## src/rtl/regfile_xfer_pkg.sv

```systemverilog
// rtl/regfile_xfer_pkg.sv - shared constants, types and byte-lane helper for the register-file byte port
package rf_pkg;

    localparam int XLEN = 32;
    localparam int AW   = 4;
    localparam int NPH  = XLEN / 8;
    localparam int PW   = $clog2(NPH);

    typedef logic [PW-1:0] phase_t;

    typedef enum logic {
        IDLE = 1'b0,
        XFER = 1'b1
    } state_t;

    localparam phase_t LAST_PHASE = phase_t'(NPH - 1);

    // Byte k of a word; register_file uses the same lane ordering.
    function automatic logic [7:0] byte_lane(input logic [XLEN-1:0] word, input phase_t k);
        return word[{k, 3'b000} +: 8];
    endfunction

endpackage

```

## src/rtl/regfile_xfer_if.sv

```systemverilog
// rtl/regfile_xfer_if.sv - core request/response and register_file byte bus bundle
//   master: the transfer initiator (drives req_ready, rsp_*, rf_* outputs)
//   slave : core + register_file side (drives req_*, rf_rs1_dat, rf_rs2_dat)
interface regfile_xfer_if;
    import rf_pkg::*;

    logic            req_valid;
    logic            req_ready;
    logic [AW-1:0]   req_rs1;
    logic [AW-1:0]   req_rs2;
    logic [AW-1:0]   req_rd;
    logic            req_we;
    logic [XLEN-1:0] req_wdata;

    logic            rsp_valid;
    logic [XLEN-1:0] rsp_rs1_val;
    logic [XLEN-1:0] rsp_rs2_val;

    phase_t          rf_mux_phase;
    logic [AW-1:0]   rf_rs1;
    logic [AW-1:0]   rf_rs2;
    logic [AW-1:0]   rf_rd;
    logic            rf_rd_we;
    logic [7:0]      rf_rd_dat;
    logic [7:0]      rf_rs1_dat;
    logic [7:0]      rf_rs2_dat;

    modport master (
        input  req_valid, req_rs1, req_rs2, req_rd, req_we, req_wdata,
        output req_ready,
        output rsp_valid, rsp_rs1_val, rsp_rs2_val,
        output rf_mux_phase, rf_rs1, rf_rs2, rf_rd, rf_rd_we, rf_rd_dat,
        input  rf_rs1_dat, rf_rs2_dat
    );

    modport slave (
        output req_valid, req_rs1, req_rs2, req_rd, req_we, req_wdata,
        input  req_ready,
        input  rsp_valid, rsp_rs1_val, rsp_rs2_val,
        input  rf_mux_phase, rf_rs1, rf_rs2, rf_rd, rf_rd_we, rf_rd_dat,
        output rf_rs1_dat, rf_rs2_dat
    );

endinterface

```

## src/rtl/regfile_xfer_byte_deser.sv

```systemverilog
// rtl/regfile_xfer_byte_deser.sv - byte-lane assembly register with publish of the completed word
//   clk, rst_n : clock, synchronous active-low reset
//   en         : capture din into byte lane 'lane'
//   lane       : byte lane being captured
//   din        : incoming byte
//   publish    : this capture completes the word; update 'word'
//   word       : last completed word, held until the next publish
module byte_deser
    import rf_pkg::*;
(
    input  logic            clk,
    input  logic            rst_n,
    input  logic            en,
    input  phase_t          lane,
    input  logic [7:0]      din,
    input  logic            publish,
    output logic [XLEN-1:0] word
);

    logic [NPH-1:0][7:0] asm_q;
    logic [NPH-1:0][7:0] merged;

    // The final byte is folded in here so the published word updates on
    // the same edge that captures it, one cycle earlier than reading asm_q.
    always_comb begin
        merged       = asm_q;
        merged[lane] = din;
    end

    always_ff @(posedge clk) begin
        if (!rst_n) begin
            asm_q <= '0;
            word  <= '0;
        end else if (en) begin
            asm_q[lane] <= din;
            if (publish) begin
                word <= merged;
            end
        end
    end

endmodule

```

## src/rtl/regfile_xfer.sv

```systemverilog
// rtl/regfile_xfer.sv - initiator of the byte-serial register-file transfer
//   clk, rst_n : clock, synchronous active-low reset
//   bus        : regfile_xfer_if.master (core request/response + register_file byte bus)
module regfile_xfer
    import rf_pkg::*;
(
    input  logic            clk,
    input  logic            rst_n,
    regfile_xfer_if.master  bus
);

    state_t          state;
    phase_t          phase;
    logic            req_ready_q;
    logic            rsp_valid_q;
    logic [AW-1:0]   rs1_q;
    logic [AW-1:0]   rs2_q;
    logic [AW-1:0]   rd_q;
    logic            rd_we_q;
    logic [7:0]      rd_dat_q;
    logic [XLEN-1:0] wdata_q;

    logic accept;
    logic last;

    assign accept = bus.req_valid && req_ready_q;
    assign last   = (state == XFER) && (phase == LAST_PHASE);

    always_ff @(posedge clk) begin
        if (!rst_n) begin
            state       <= IDLE;
            phase       <= '0;
            req_ready_q <= 1'b1;
            rsp_valid_q <= 1'b0;
            rs1_q       <= '0;
            rs2_q       <= '0;
            rd_q        <= '0;
            rd_we_q     <= 1'b0;
            rd_dat_q    <= '0;
            wdata_q     <= '0;
        end else begin
            rsp_valid_q <= last;
            if (accept) begin
                // Covers both IDLE and the back-to-back slot at the last phase.
                state       <= XFER;
                phase       <= '0;
                req_ready_q <= (LAST_PHASE == '0);
                rs1_q       <= bus.req_rs1;
                rs2_q       <= bus.req_rs2;
                rd_q        <= bus.req_rd;
                wdata_q     <= bus.req_wdata;
                rd_we_q     <= bus.req_we && (bus.req_rd != '0);
                rd_dat_q    <= byte_lane(bus.req_wdata, '0);
            end else if (state == XFER) begin
                if (last) begin
                    state       <= IDLE;
                    phase       <= '0;
                    req_ready_q <= 1'b1;
                    rd_we_q     <= 1'b0;
                    rd_dat_q    <= '0;
                end else begin
                    phase       <= phase + 1'b1;
                    req_ready_q <= ((phase + 1'b1) == LAST_PHASE);
                    rd_dat_q    <= byte_lane(wdata_q, phase + 1'b1);
                end
            end
        end
    end

    byte_deser u_deser_rs1 (
        .clk     (clk),
        .rst_n   (rst_n),
        .en      (state == XFER),
        .lane    (phase),
        .din     (bus.rf_rs1_dat),
        .publish (last),
        .word    (bus.rsp_rs1_val)
    );

    byte_deser u_deser_rs2 (
        .clk     (clk),
        .rst_n   (rst_n),
        .en      (state == XFER),
        .lane    (phase),
        .din     (bus.rf_rs2_dat),
        .publish (last),
        .word    (bus.rsp_rs2_val)
    );

    assign bus.req_ready    = req_ready_q;
    assign bus.rsp_valid    = rsp_valid_q;
    assign bus.rf_mux_phase = phase;
    assign bus.rf_rs1       = rs1_q;
    assign bus.rf_rs2       = rs2_q;
    assign bus.rf_rd        = rd_q;
    assign bus.rf_rd_we     = rd_we_q;
    assign bus.rf_rd_dat    = rd_dat_q;

endmodule

```

## src/flat_wrapper.sv

```systemverilog
// flat-port wrapper written by rule: the top's interface ports become plain ports
module regfile_xfer_flat import rf_pkg::*;
  (clk, rst_n, bus_req_valid, bus_req_rs1, bus_req_rs2, bus_req_rd, bus_req_we, bus_req_wdata, bus_req_ready, bus_rsp_valid, bus_rsp_rs1_val, bus_rsp_rs2_val, bus_rf_mux_phase, bus_rf_rs1, bus_rf_rs2, bus_rf_rd, bus_rf_rd_we, bus_rf_rd_dat, bus_rf_rs1_dat, bus_rf_rs2_dat);
  regfile_xfer_if bus_i ();
  input  logic clk;
  input  logic rst_n;
  input wire logic [$bits(bus_i.req_valid)-1:0] bus_req_valid;
  input wire logic [$bits(bus_i.req_rs1)-1:0] bus_req_rs1;
  input wire logic [$bits(bus_i.req_rs2)-1:0] bus_req_rs2;
  input wire logic [$bits(bus_i.req_rd)-1:0] bus_req_rd;
  input wire logic [$bits(bus_i.req_we)-1:0] bus_req_we;
  input wire logic [$bits(bus_i.req_wdata)-1:0] bus_req_wdata;
  output wire logic [$bits(bus_i.req_ready)-1:0] bus_req_ready;
  output wire logic [$bits(bus_i.rsp_valid)-1:0] bus_rsp_valid;
  output wire logic [$bits(bus_i.rsp_rs1_val)-1:0] bus_rsp_rs1_val;
  output wire logic [$bits(bus_i.rsp_rs2_val)-1:0] bus_rsp_rs2_val;
  output wire logic [$bits(bus_i.rf_mux_phase)-1:0] bus_rf_mux_phase;
  output wire logic [$bits(bus_i.rf_rs1)-1:0] bus_rf_rs1;
  output wire logic [$bits(bus_i.rf_rs2)-1:0] bus_rf_rs2;
  output wire logic [$bits(bus_i.rf_rd)-1:0] bus_rf_rd;
  output wire logic [$bits(bus_i.rf_rd_we)-1:0] bus_rf_rd_we;
  output wire logic [$bits(bus_i.rf_rd_dat)-1:0] bus_rf_rd_dat;
  input wire logic [$bits(bus_i.rf_rs1_dat)-1:0] bus_rf_rs1_dat;
  input wire logic [$bits(bus_i.rf_rs2_dat)-1:0] bus_rf_rs2_dat;
  assign bus_i.req_valid = bus_req_valid;
  assign bus_i.req_rs1 = bus_req_rs1;
  assign bus_i.req_rs2 = bus_req_rs2;
  assign bus_i.req_rd = bus_req_rd;
  assign bus_i.req_we = bus_req_we;
  assign bus_i.req_wdata = bus_req_wdata;
  assign bus_req_ready = bus_i.req_ready;
  assign bus_rsp_valid = bus_i.rsp_valid;
  assign bus_rsp_rs1_val = bus_i.rsp_rs1_val;
  assign bus_rsp_rs2_val = bus_i.rsp_rs2_val;
  assign bus_rf_mux_phase = bus_i.rf_mux_phase;
  assign bus_rf_rs1 = bus_i.rf_rs1;
  assign bus_rf_rs2 = bus_i.rf_rs2;
  assign bus_rf_rd = bus_i.rf_rd;
  assign bus_rf_rd_we = bus_i.rf_rd_we;
  assign bus_rf_rd_dat = bus_i.rf_rd_dat;
  assign bus_i.rf_rs1_dat = bus_rf_rs1_dat;
  assign bus_i.rf_rs2_dat = bus_rf_rs2_dat;
  regfile_xfer u_core (.clk(clk), .rst_n(rst_n), .bus(bus_i));
endmodule
```

## config.mk

```make
export PLATFORM = ihp-sg13g2
export DESIGN_NAME = regfile_xfer_flat
export DESIGN_NICKNAME = d
export VERILOG_FILES = /design/src/rtl/regfile_xfer_pkg.sv /design/src/rtl/regfile_xfer_if.sv /design/src/rtl/regfile_xfer_byte_deser.sv /design/src/rtl/regfile_xfer.sv /design/src/flat_wrapper.sv
export SDC_FILE = /design/constraint.sdc
export NUM_CORES = 1
export LEC_CHECK = 0
export ABC_AREA = 1
export BUFFER_PORTS_ARGS = -buffer_cell sg13g2_buf_2
export CAP_MARGIN = 30
export CORE_UTILIZATION = 30
export DETAILED_ROUTE_END_ITERATION = 7
export HOLD_SLACK_MARGIN = 0.05
export PLACE_DENSITY = 0.52
export SLEW_MARGIN = 5
export SYNTH_ARGS = -nofsm -noshare
export SYNTH_HDL_FRONTEND = slang
export SYNTH_SLANG_ARGS = --single-unit
export TNS_END_PERCENT = 1
```

## constraint.sdc

```tcl
create_clock -name clk -period 1.5 [get_ports clk]
set_input_delay 0.075 -clock clk [delete_from_list [all_inputs] [get_ports clk]]
set_output_delay 0.075 -clock clk [all_outputs]
set_load 0.05 [all_outputs]
```

Yosys cells after proc, flatten, opt, wreduce, memory -nomap -nowiden
Index checks and enable logic that the tools add are counted.
{ "classes": {"bitwise": 1, "magnitude_cmp": 2, "n_reduce_logical": 10, "add_sub_neg": 1, "n_mul": 0, "div": 0, "n_mux": 17, "n_eq_ne": 2, "shifts": 1} }
{ "ops": {"columns": ["op", "n"], "rows": [
  ["$bwmux 32", 2],
  ["$mux 8", 4],
  ["$shiftx 32x6->8", 1],
  ["$demux 8 s2", 1],
  ["$mux 1", 9],
  ["$eq 2x2->1 const B", 2],
  ["$logic_and 1x1->1", 4],
  ["$reduce_and 2->1", 2],
  ["$reduce_bool 2->1", 2],
  ["$reduce_bool 4->1", 1],
  ["$lt 2x3->1 const B", 1],
  ["$add 2x1->2 const B", 1],
  ["$ge 2x1->1 const B", 1],
  ["$mux 2", 1],
  ["$reduce_or 2->1", 1],
  ["$not 1->1", 1]
]} }
{ "word_totals": {"reg_bits": 186, "latchBits": 0, "rom_bits": 0, "memories": 0, "elab_cells": 54, "output_inout_bits": 89, "mem_bits_rw": 0} }

Longest topological paths before layout
Gate-level depths: netlist (run 1).
{ "logic_depth": {"depth_word": 5, "depth_mapped": 9} }

Modules after synthesis
From an unflattened synthesis (run 1), not the netlist that was laid out.
{ "hier_totals": {"cells_unflattened": 1092, "hier_area_um2": 16197.1} }
{ "modules_own_cells": {"columns": ["module", "area_each_um2", "cells_per_inst", "instances"], "rows": [
  ["byte_deser", 5885.9, 397, 2],
  ["regfile_xfer", 4425.3, 298, 1]
]} }

Worst setup path before layout (run 1)
No wires, ideal clock.
{ "synth_path": {"path_kind": "register to register", "from": "register u_core.phase[0], in the netlist u_core.bus.rf_mux_phase[0]", "to": "register u_core.u_deser_rs2.word[10]", "period_less_slack_ps": 1056, "required_time_ps": 1376, "setup_slack_ps": 444, "setup_time_ps": 124, "n_path_buf": 3, "arrival_time_ps": 932, "path_stages_with_launch": 8, "cell_sequence": "dfrbpq_1 buf_8 nand2_2 nor2_2 buf_8 buf_8 o21ai_1 a21oi_1"} }
{ "synth_via": {"elab_chain_cells": 5, "word_cells_on_any_way": 9, "cone_classes": "order compare (2); eq/ne (1); mux (3); reduce/logical (3)"} }
{ "synth_rtl": {"columns": ["item", "line_no", "text"], "rows": [
  ["start, declared", "regfile_xfer.sv:13", "phase_t phase;"],
  ["start signal, assigned", "regfile_xfer.sv:62", "phase <= phase + 1'b1;"],
  ["$lt 2x3->1 (implied by the code) or $ge 2x1->1 (tied branches)", "regfile_xfer_byte_deser.sv:27", "merged[lane] = din;"],
  ["$logic_and 1x1->1 (implied by the code)", "regfile_xfer_byte_deser.sv:27", null],
  ["$mux 8 (implied by the code)", "regfile_xfer_byte_deser.sv:27", null],
  ["$demux 8 s2", "regfile_xfer_byte_deser.sv:27", null],
  ["$bwmux 32", "regfile_xfer_byte_deser.sv:27", null],
  ["end signal, assigned", "regfile_xfer_byte_deser.sv:37", "word <= merged;"],
  ["end, declared", "regfile_xfer_byte_deser.sv:17", "output logic [XLEN-1:0] word"]
]} }
Parallel ways exist; a longest one is shown, timed or not.
A chain may end at the register's enable or synchronous reset.

Worst setup path after layout (run 1)
{ "layout_path": {"from": "register u_core.phase[0], in the netlist u_core.bus.rf_mux_phase[0]", "to": "register u_core.u_deser_rs2.word[31]"} }
Same word-level chain as after synthesis.

==> impl_metrics.csv, run 1 <==
group,metric,value,unit
logic_synthesis,ys.flop_type,"dfrbpq_1",
detailed_routing,drc,0,
setup_path,crit_path_start_kind,"register",
setup_path,worstSetupPathType,"register to register",
power_and_ir_drop,p_per_area,603,nW/um^2
sta,drv_fanout,1,
detailed_routing,via_count,7286,
logic_synthesis,synth_seq_cells,170,
floorplan,num_rows,58,
logic_synthesis,synthTopCellsByCount,"a21oi_1 (204), dfrbpq_1 (170), o21ai_1 (105)",
setup_path,crit_required,1760,ps
setup_path,reg2reg_from,"u_core.bus.rf_mux_phase[0]",
detailed_routing,drtIter0Drc,253,
clock_network,cts_tree,"built",
layout,antenna_cells,0,
floorplan,dieArea,65400,sq um
detailed_routing,avgViaCountPerCell,5.23,
global_route,grtUsagemetal4,0,
sta,whs,266,ps
logic_synthesis,synth_area,14600,sq um
power_and_ir_drop,leakage,1880,nW
global_route,grt_pass1_wl,52100,um
logic_synthesis,yosys.area.top_type_share,0.570,
layout,syn2layout_area_growth,37.2,%
place,io_buffer_count,152,
sta,hold_viol_final,0,
detailed_routing,wl,34100,um
logic_synthesis,yosysMostFrequentCell,"a21oi_1",
global_route,grt-ovfl-total,0,
clock_network,insertion_delay,380,ps
detailed_routing,wl_per_cell,24.5,um
sta,fin_crit_sh,0.919,
outcome,run_status,"complete, but fails checks",
layout,nets,1450,
place,hpwl,26100,um
sta,slew_headroom,0.913,
global_route,grt-busiest-layer,"Metal2",
logic_synthesis,ys_seq_area_frac,0.570,
setup_path,path_max_fanout,8,
logic_synthesis,synthCells,897,
floorplan,core-area,48300,sq um
sta,fin_tns_setup,0,ps
detailed_routing,wl_metal4,484,um
clock_network,cts_max_path_buffers,3,
logic_synthesis,netlist_top_cells_area,"dfrbpq_1 (57%), a21oi_1 (13%), o21ai_1 (6.5%)",
floorplan,start_util,0.303,
global_route,antenna_found_initial,0,
global_route,first_global_vias,7722,
logic_synthesis,synth_area_per_cell,16.3,sq um
power_and_ir_drop,ir_worst_vdd,19.5,mV
place,place_inst,1260,
detailed_routing,drt_pre_antenna_iters,5,
detailed_routing,wl_metal3,16100,um
clock_network,h-tree-depth,5,
flow_run,max_cap_viol_count,0,
global_route,grt_util_metal3,0.119,
logic_synthesis,netlist-cell-type-count,20,
setup_path,worst_ep_arrival_time,1640,ps
outcome,violations,"fanout limit",
detailed_routing,postRouteAntennaNets,0,
setup_path,crit_start,"u_core.bus.rf_mux_phase[0]",
clock_network,cts_root_buf,"buf_8",
setup_path,cp_common_cell,"buf_2",
layout,drive_gt1_frac,0.165,
setup_path,cp-end-kind,"register",
global_route,grtUsagemetal2,0.163,
floorplan,nWellTaps,0,
floorplan,pin_count,153,
sta,fin_crit,1380,ps
sta,worst_slew_pin_slew,218,ps
sta,setup_viol,0,
setup_path,path_cells,"nand2_2 -> nor2_2 -> buf_2 -> buf_2 -> nand2_1 -> a21oi_1 -> dlygate4sd3_1",
clock_network,path_clk_slew,30,ps
min_path,worstHoldStart,"bus_req_rd[3]",
floorplan,die_h,256,um
detailed_routing,wl_metal2,17500,um
layout,fin_cells,1394,
clock_network,cts_buffers,49,
logic_synthesis,yosysTopAreaCell,"dfrbpq_1",
sta,rsz0062_at_grt,"false",
sta,slew_viol_final,0,
setup_path,slowest_delay,370,ps
clock_network,cts_sinks,170,
setup_path,cp_slowest_cell,"dlygate4sd3_1",
global_route,grt_usage,0.0695,
place,place_congestion,0.484,
min_path,hold_class,"input pin to register",
logic_synthesis,yosys_warnings,1,
floorplan,die_w,256,um
global_route,grt_max_degree,17,
sta,max_clock_freq,726,MHz
sta,final.setup_skew,7.20,ps
worst max-delay path, delay by kind of cell (launching register included):
kind	cells	cell delay (ps)
buffers and inverters	3	690
AND/OR/NAND/NOR	3	270
flip-flops	1	230
AO/OA/AOI/OAI	1	70
layer usage:
metal,part of all wire,vias to the layer above
Metal5,0,-
Metal4,0.014,0
Metal3,0.47,75
Metal2,0.51,3236
Metal1,-,3975
metrics by stage:
step / util / cell area, sq um / power, mW / setup slack, ps
6_report: 0.415 / 20000 / 12.1 / 122
5_1_grt: 0.415 / 20000 / 12.5 / 1.73
4_1_cts: 0.414 / 20000 / 12.2 / 28.3
3_5_place_dp: 0.358 / 17300 / 7.29 / 244
3_3_place_gp: 0.358 / 17300 / 7.29 / 281
2_1_floorplan: - / 15800 / 7.02 / 444
flip-flops by register name (all words and copies together), names as in the netlist, 8 cells and up:
name                      flops
u_core.bus.rf_rd_dat          8
u_core.wdata_q               32
u_core.u_deser_rs2.word      32
u_core.u_deser_rs1.word      32
u_core.u_deser_rs2.asm_q     24
u_core.u_deser_rs1.asm_q     24
what timing repair did:
| action | CTS | global route |
|---|---|---|
| setup buffers | 0 | 4 |
| hold endpoints to repair | 102 | 0 |
| resized for setup | 0 | 4 |
| setup endpoints to repair | 0 | 7 |
| hold buffers | 71 | 0 |
cell families after synthesis:
family / count (synthesis) / share of synthesized area
buf+inv: 151 / 0.0849
other cells: 1 / 0.000497
compound gates: 309 / 0.192
simple gates: 266 / 0.153
flops: 170 / 0.570
where the power goes:
group	internal, mW	total (mW)	switching, mW
Combinational	0.353	0.903	0.550
Clock	3.18	4.72	1.54
Sequential	6.38	6.46	0.0743
Total	9.92	12.1	2.16
layout make-up:
class	count	area (sq um)
clock inverters	10	54.4
flip-flops and latches	170	8330
repair buffers	344	3450
multi-input cells	575	5040
fillers	3013	28300
tie cells	170	1230
clock buffers	49	1500
inverters	76	434
cell usage in the layout (no fill, tap or decap), types with 35 or more instances in the layout:
cell	netlist	routed
nand3_1	35	35
dlygate4sd3_1	0	71
inv_1	69	79
a21oi_1	204	204
tiehi	1	170
buf_1	29	112
buf_2	28	159
o21ai_1	105	105
nand2_1	104	104
nor2_1	36	36
dfrbpq_1	170	167
worst paths after layout:
check	to	slack, ps	depth (start not counted)
max	u_core.u_deser_rs2.word[31]	120	7
min	u_core.bus.rf_rd[3]	270	4
max reg2reg	u_core.u_deser_rs2.word[31]	120	7
min reg2reg	u_core.u_deser_rs2.word[27]	280	2
Note: power is estimated with default switching activity, not from simulation.
==> run 2: changes to the inputs <==
Settings changed: ABC_CLOCK_PERIOD_IN_PS set to 1500, SETUP_SLACK_MARGIN set to 0.3.
==> impl_metrics.csv, run 2 (synthesized netlist as in run 1, its figures left out) <==
group,metric,value,unit
outcome,run_status,"complete, but fails checks",
outcome,violations,"fanout limit",
setup_path,path_cells,"buf_2 -> buf_2 -> buf_4",
setup_path,crit_path_start_kind,"register",
sta,setup_viol,0,
layout,top_regs,"u_core.u_deser_rs1.word x32, u_core.u_deser_rs2.word x32, u_core.wdata_q x32",
sta,max_clock_freq,871,MHz
clock_network,insertion_delay,370,ps
layout,fillers,3019,
floorplan,nWellTaps,0,
detailed_routing,via_count,7247,
sta,fin_crit,1150,ps
setup_path,path_max_fanout,8,
min_path,hold_class,"input pin to register",
place,place_congestion,0.484,
floorplan,start_util,0.303,
floorplan,core-area,48300,sq um
floorplan,die_w,256,um
place,dpl_worst_slack,244,ps
place,io_buffer_count,152,
power_and_ir_drop,power,12.1,mW
sta,slew_viol_final,0,
layout,antenna_cells,0,
flow_run,max_cap_viol_count,0,
layout,layout_commonest_cell,"a21oi_1",
detailed_routing,postRouteAntennaNets,0,
global_route,grt_max_degree,17,
floorplan,die_h,256,um
sta,setup_ws,352,ps
floorplan,pin_count,153,
clock_network,cts_max_path_buffers,3,
sta,rsz0062_at_grt,"true",
clock_network,cts_sinks,170,
layout,multiInputGateArea,5040,sq um
detailed_routing,drc,0,
layout,fin_area,19900,sq um
detailed_routing,avgViaCountPerCell,5.23,
sta,slew_headroom,0.913,
layout,nets,1442,
setup_path,cp-end-kind,"output port",
setup_path,worstSetupPathType,"register to output port",
sta,drv_fanout,1,
setup_path,cp_slowest_cell,"dfrbpq_2",
sta,fin_tns_setup,0,ps
layout,final_util,0.413,
floorplan,num_rows,58,
global_route,grt_pass1_wl,51900,um
layout,seqCellArea,8330,sq um
clock_network,cts_tree,"built",
setup_path,cp_common_cell,"buf_2",
power_and_ir_drop,p_per_area,606,nW/um^2
detailed_routing,drt_pre_antenna_iters,5,
clock_network,h-tree-depth,5,
global_route,grt_usage,0.0693,
place,post_dp_cell_area,17300,sq um
setup_path,crit_required,1420,ps
clock_network,path_clk_slew,30,ps
detailed_routing,drtIter0Drc,273,
min_path,worstHoldStart,"bus_req_rd[3]",
place,hpwl,26100,um
power_and_ir_drop,leakage,1880,nW
layout,drive_gt1_frac,0.169,
layout,syn2layout_area_growth,36.4,%
setup_path,slowest_delay,230,ps
power_and_ir_drop,ir_worst_vdd,15.7,mV
sta,worst_slew_pin_slew,219,ps
setup_path,worst_ep_arrival_time,1070,ps
sta,fin_crit_sh,0.765,
detailed_routing,wl_per_cell,24.6,um
clock_network,cts_buffers,49,
global_route,grt-ovfl-total,0,
clock_network,cts_root_buf,"buf_8",
sta,final.setup_skew,6.81,ps
sta,hold_viol_final,0,
global_route,first_global_vias,7698,
setup_path,reg2reg_from,"u_core.bus.rf_mux_phase[1]",
setup_path,worstPathBufferInverterCount,3,
global_route,antenna_found_initial,0,
layout,mostFrequentLayoutCells,"a21oi_1 (204), tiehi (170), dfrbpq_1 (168)",
setup_path,cp_top_family,"buffers and inverters",
floorplan,dieArea,65400,sq um
detailed_routing,wl,34100,um
setup_path,crit_start,"u_core.bus.rf_mux_phase[1]",
run 2: what timing repair did:
action | in CTS | in global routing
gates resized for setup | 3 | 6
hold buffers | 63 | 0
endpoints found under the setup margin | 23 | 112
gates cloned | 0 | 0
pin swaps | 0 | 1
setup buffers | 0 | 4
hold endpoints to repair | 102 | 0
run 2: final timing paths:
check,to,slack (ps),cells past startpoint
worst max-delay path,bus_rf_mux_phase[1],350,3
worst min-delay path,u_core.bus.rf_rd[3],270,4
worst max register to register,u_core.u_deser_rs1.asm_q[13],360,8
worst min register to register,u_core.u_deser_rs2.word[27],280,2
run 2: metal layers:
metal	wire, um	vias up	track usage
Metal5	0	-	0
Metal4	342	0	0
Metal3	16100	65	0.119
Metal2	17600	3220	0.162
Metal1	-	3962	-
run 2: per-stage QoR:
stage                     hold WS (ps)  instances
after detailed placement           271       1260
after floorplan                    183       1066
after global routing               254       1386
final                              266       1386
after global placement             272       1260
after CTS                          243       1382
run 2: area by class of cell:
class / instances / share of cell area
Inverter: 76 / 0.0218
Tie cell: 170 / 0.0619
Clock inverter: 10 / 0.00273
Clock buffer: 49 / 0.0755
Timing Repair Buffer: 336 / 0.167
Sequential cell: 170 / 0.418
Multi-Input combinational cell: 575 / 0.253
run 2: power breakdown:
part,switching [mW],internal [mW]
registers,0.0744,6.38
logic,0.547,0.340
clock network,1.54,3.18
run 2: worst min-delay path: stages:
cell           delay (ps)
dlygate4sd3_1         360
buf_2                  70
inv_1                  40
a21oi_1                60
==> run 3: changes to the inputs <==
Settings changed: ABC_CLOCK_PERIOD_IN_PS 1500 to 1100.
Clock period 1.5 ns to 1.1 ns, I/O delays scaled along.
==> impl_metrics.csv, run 3 (synthesized netlist as in run 1, its figures left out) <==
group,metric,value,unit
outcome,run_status,"complete, but fails checks",
outcome,violations,"fanout limit",
floorplan,dieArea,65400,sq um
detailed_routing,wl,34100,um
detailed_routing,drc,0,
power_and_ir_drop,swShare,0.178,
sta,fin_crit_sh,0.901,
layout,syn2layout_area_growth,40.6,%
clock_network,cts_sinks,170,
layout,layout_commonest_cell,"a21oi_1",
floorplan,num_rows,58,
clock_network,h-tree-depth,5,
global_route,grt-ovfl-total,0,
setup_path,path_max_fanout,8,
flow_run,max_cap_viol_count,0,
layout,seqCellArea,8330,sq um
place,io_buffer_count,152,
layout,fillers,3019,
detailed_routing,drt_pre_antenna_iters,4,
power_and_ir_drop,switching_power,2.94,mW
clock_network,cts_tree,"built",
sta,slew_viol_final,0,
place,hpwl,25900,um
clock_network,cts_max_path_buffers,3,
power_and_ir_drop,leakage,1850,nW
sta,fin_tns_setup,0,ps
power_and_ir_drop,ir_worst_vdd,10.9,mV
clock_network,insertion_delay,380,ps
clock_network,cts_buffers,49,
detailed_routing,avgViaCountPerCell,5.15,
layout,mostFrequentLayoutCells,"a21oi_1 (204), buf_2 (189), tiehi (170)",
global_route,grt_usage,0.0699,
layout,final_util,0.425,
global_route,grt_max_degree,17,
setup_path,r2r_cells,5,
layout,drive_gt1_frac,0.203,
sta,hold_viol_final,0,
sta,drv_fanout,1,
min_path,hold_end,"u_core.bus.req_ready",
setup_path,worstSetupPathType,"register to register",
min_path,hold_class,"input pin to register",
power_and_ir_drop,p_int,13.6,mW
power_and_ir_drop,comb_power_share,0.079,
min_path,min_path_cells,4,
place,place_congestion,0.487,
sta,slew_headroom,0.919,
detailed_routing,drtIter0Drc,339,
setup_path,crit_path_start_kind,"register",
floorplan,pin_count,153,
sta,setup_viol,0,
setup_path,crit_required,1350,ps
sta,max_clock_freq,1010,MHz
global_route,antenna_found_initial,0,
sta,fin_crit,991,ps
sta,final.setup_skew,4.82,ps
floorplan,start_util,0.303,
layout,nets,1477,
setup_path,r2r_setup_slack,110,ps
detailed_routing,postRouteAntennaNets,0,
power_and_ir_drop,p_per_area,805,nW/um^2
detailed_routing,wl_per_cell,24.0,um
detailed_routing,via_count,7318,
floorplan,core-area,48300,sq um
clock_network,path_clk_slew,30,ps
clock_network,ctsHoldBuffers,67,
power_and_ir_drop,p_clk_frac,0.388,
setup_path,worst_ep_arrival_time,1240,ps
layout,antenna_cells,0,
sta,rsz0062_at_grt,"true",
global_route,first_global_vias,7635,
min_path,worstHoldStart,"bus_req_valid",
sta,worst_slew_pin_slew,202,ps
layout,multiInputGateArea,5040,sq um
sta,whs,50.8,ps
floorplan,die_h,256,um
clock_network,cts_root_buf,"buf_8",
setup_path,cp-end-kind,"register",
layout,top_regs,"u_core.u_deser_rs1.word x32, u_core.u_deser_rs2.word x32, u_core.wdata_q x32",
setup_path,rr_endpoint,"u_core.u_deser_rs1.word[0]",
floorplan,die_w,256,um
global_route,grt_pass1_wl,52100,um
setup_path,reg2reg_from,"u_core.bus.rf_mux_phase[0]",
floorplan,nWellTaps,0,
power_and_ir_drop,power_frac_seq,0.532,
run 3: cell count changes in the layout (fill, tap and decap cells not counted):
cell           before  now
buf_1             107   87
buf_2             162  189
buf_4               4   17
buf_8              33   44
dfrbpq_1          168  167
dfrbpq_2            2    3
dlygate4sd3_1      63   67
inv_1              79   78
inv_4               2    3
nor2b_1            32   31
nor2b_2             0    1
run 3: worst max-delay path by stage:
stage / from / to
after floorplan: u_core.bus.rf_mux_phase[0] / u_core.u_deser_rs2.word[10]
after global placement: u_core.bus.rf_mux_phase[1] / u_core.u_deser_rs1.word[20]
after detailed placement: u_core.bus.rf_mux_phase[0] / u_core.u_deser_rs1.word[2]
after CTS: u_core.bus.rf_mux_phase[1] / u_core.u_deser_rs2.word[29]
after global routing: u_core.bus.rf_mux_phase[0] / u_core.bus.rf_rd_dat[5]
final: u_core.bus.rf_mux_phase[0] / u_core.u_deser_rs1.word[0]
run 3: metrics by stage:
step	cells	total power, mW	area (sq um)	setup slack [ps]
6_report	1421	16.5	20600	109
5_1_grt	1421	17.1	20600	24.8
4_1_cts	1412	16.6	20400	99.5
3_5_place_dp	1276	9.99	17600	34.3
3_3_place_gp	1276	9.98	17600	69.4
2_1_floorplan	1066	9.57	15800	141
run 3: power by group through the flow:
stage	Combinational [mW]	Clock, mW	Sequential, mW
2_1_floorplan	0.611	0	8.96
3_3_place_gp	1.11	0	8.88
3_5_place_dp	1.11	0	8.88
4_1_cts	1.30	6.53	8.81
5_1_grt	1.46	6.81	8.82
6_report	1.31	6.42	8.81
run 3: layout make-up:
class / count / area share
Sequential cell: 170 / 0.405
Timing Repair Buffer: 371 / 0.192
Multi-Input combinational cell: 575 / 0.245
Inverter: 76 / 0.0214
Clock buffer: 49 / 0.0732
Clock inverter: 10 / 0.00265
Tie cell: 170 / 0.0600
run 3: timing repair:
| item | in CTS | in global routing |
|---|---|---|
| pin swaps | 5 | 6 |
| hold endpoints to repair | 107 | 1 |
| setup endpoints to repair | 193 | 256 |
| setup buffers | 10 | 9 |
| resized for setup | 30 | 11 |
run 3: layer usage:
| metal | routed length [um] | global-route usage |
|---|---|---|
| Metal2 | 17200 | 0.161 |
| Metal3 | 16400 | 0.122 |
| Metal4 | 472 | 0 |
| Metal5 | 11 | 0 |
run 3: worst max-delay path, stage by stage (launching register included):
cell and delay, ps:
dfrbpq_2 220, buf_2 150, buf_2 140, buf_2 130, nand4_1 130, a21oi_1 90
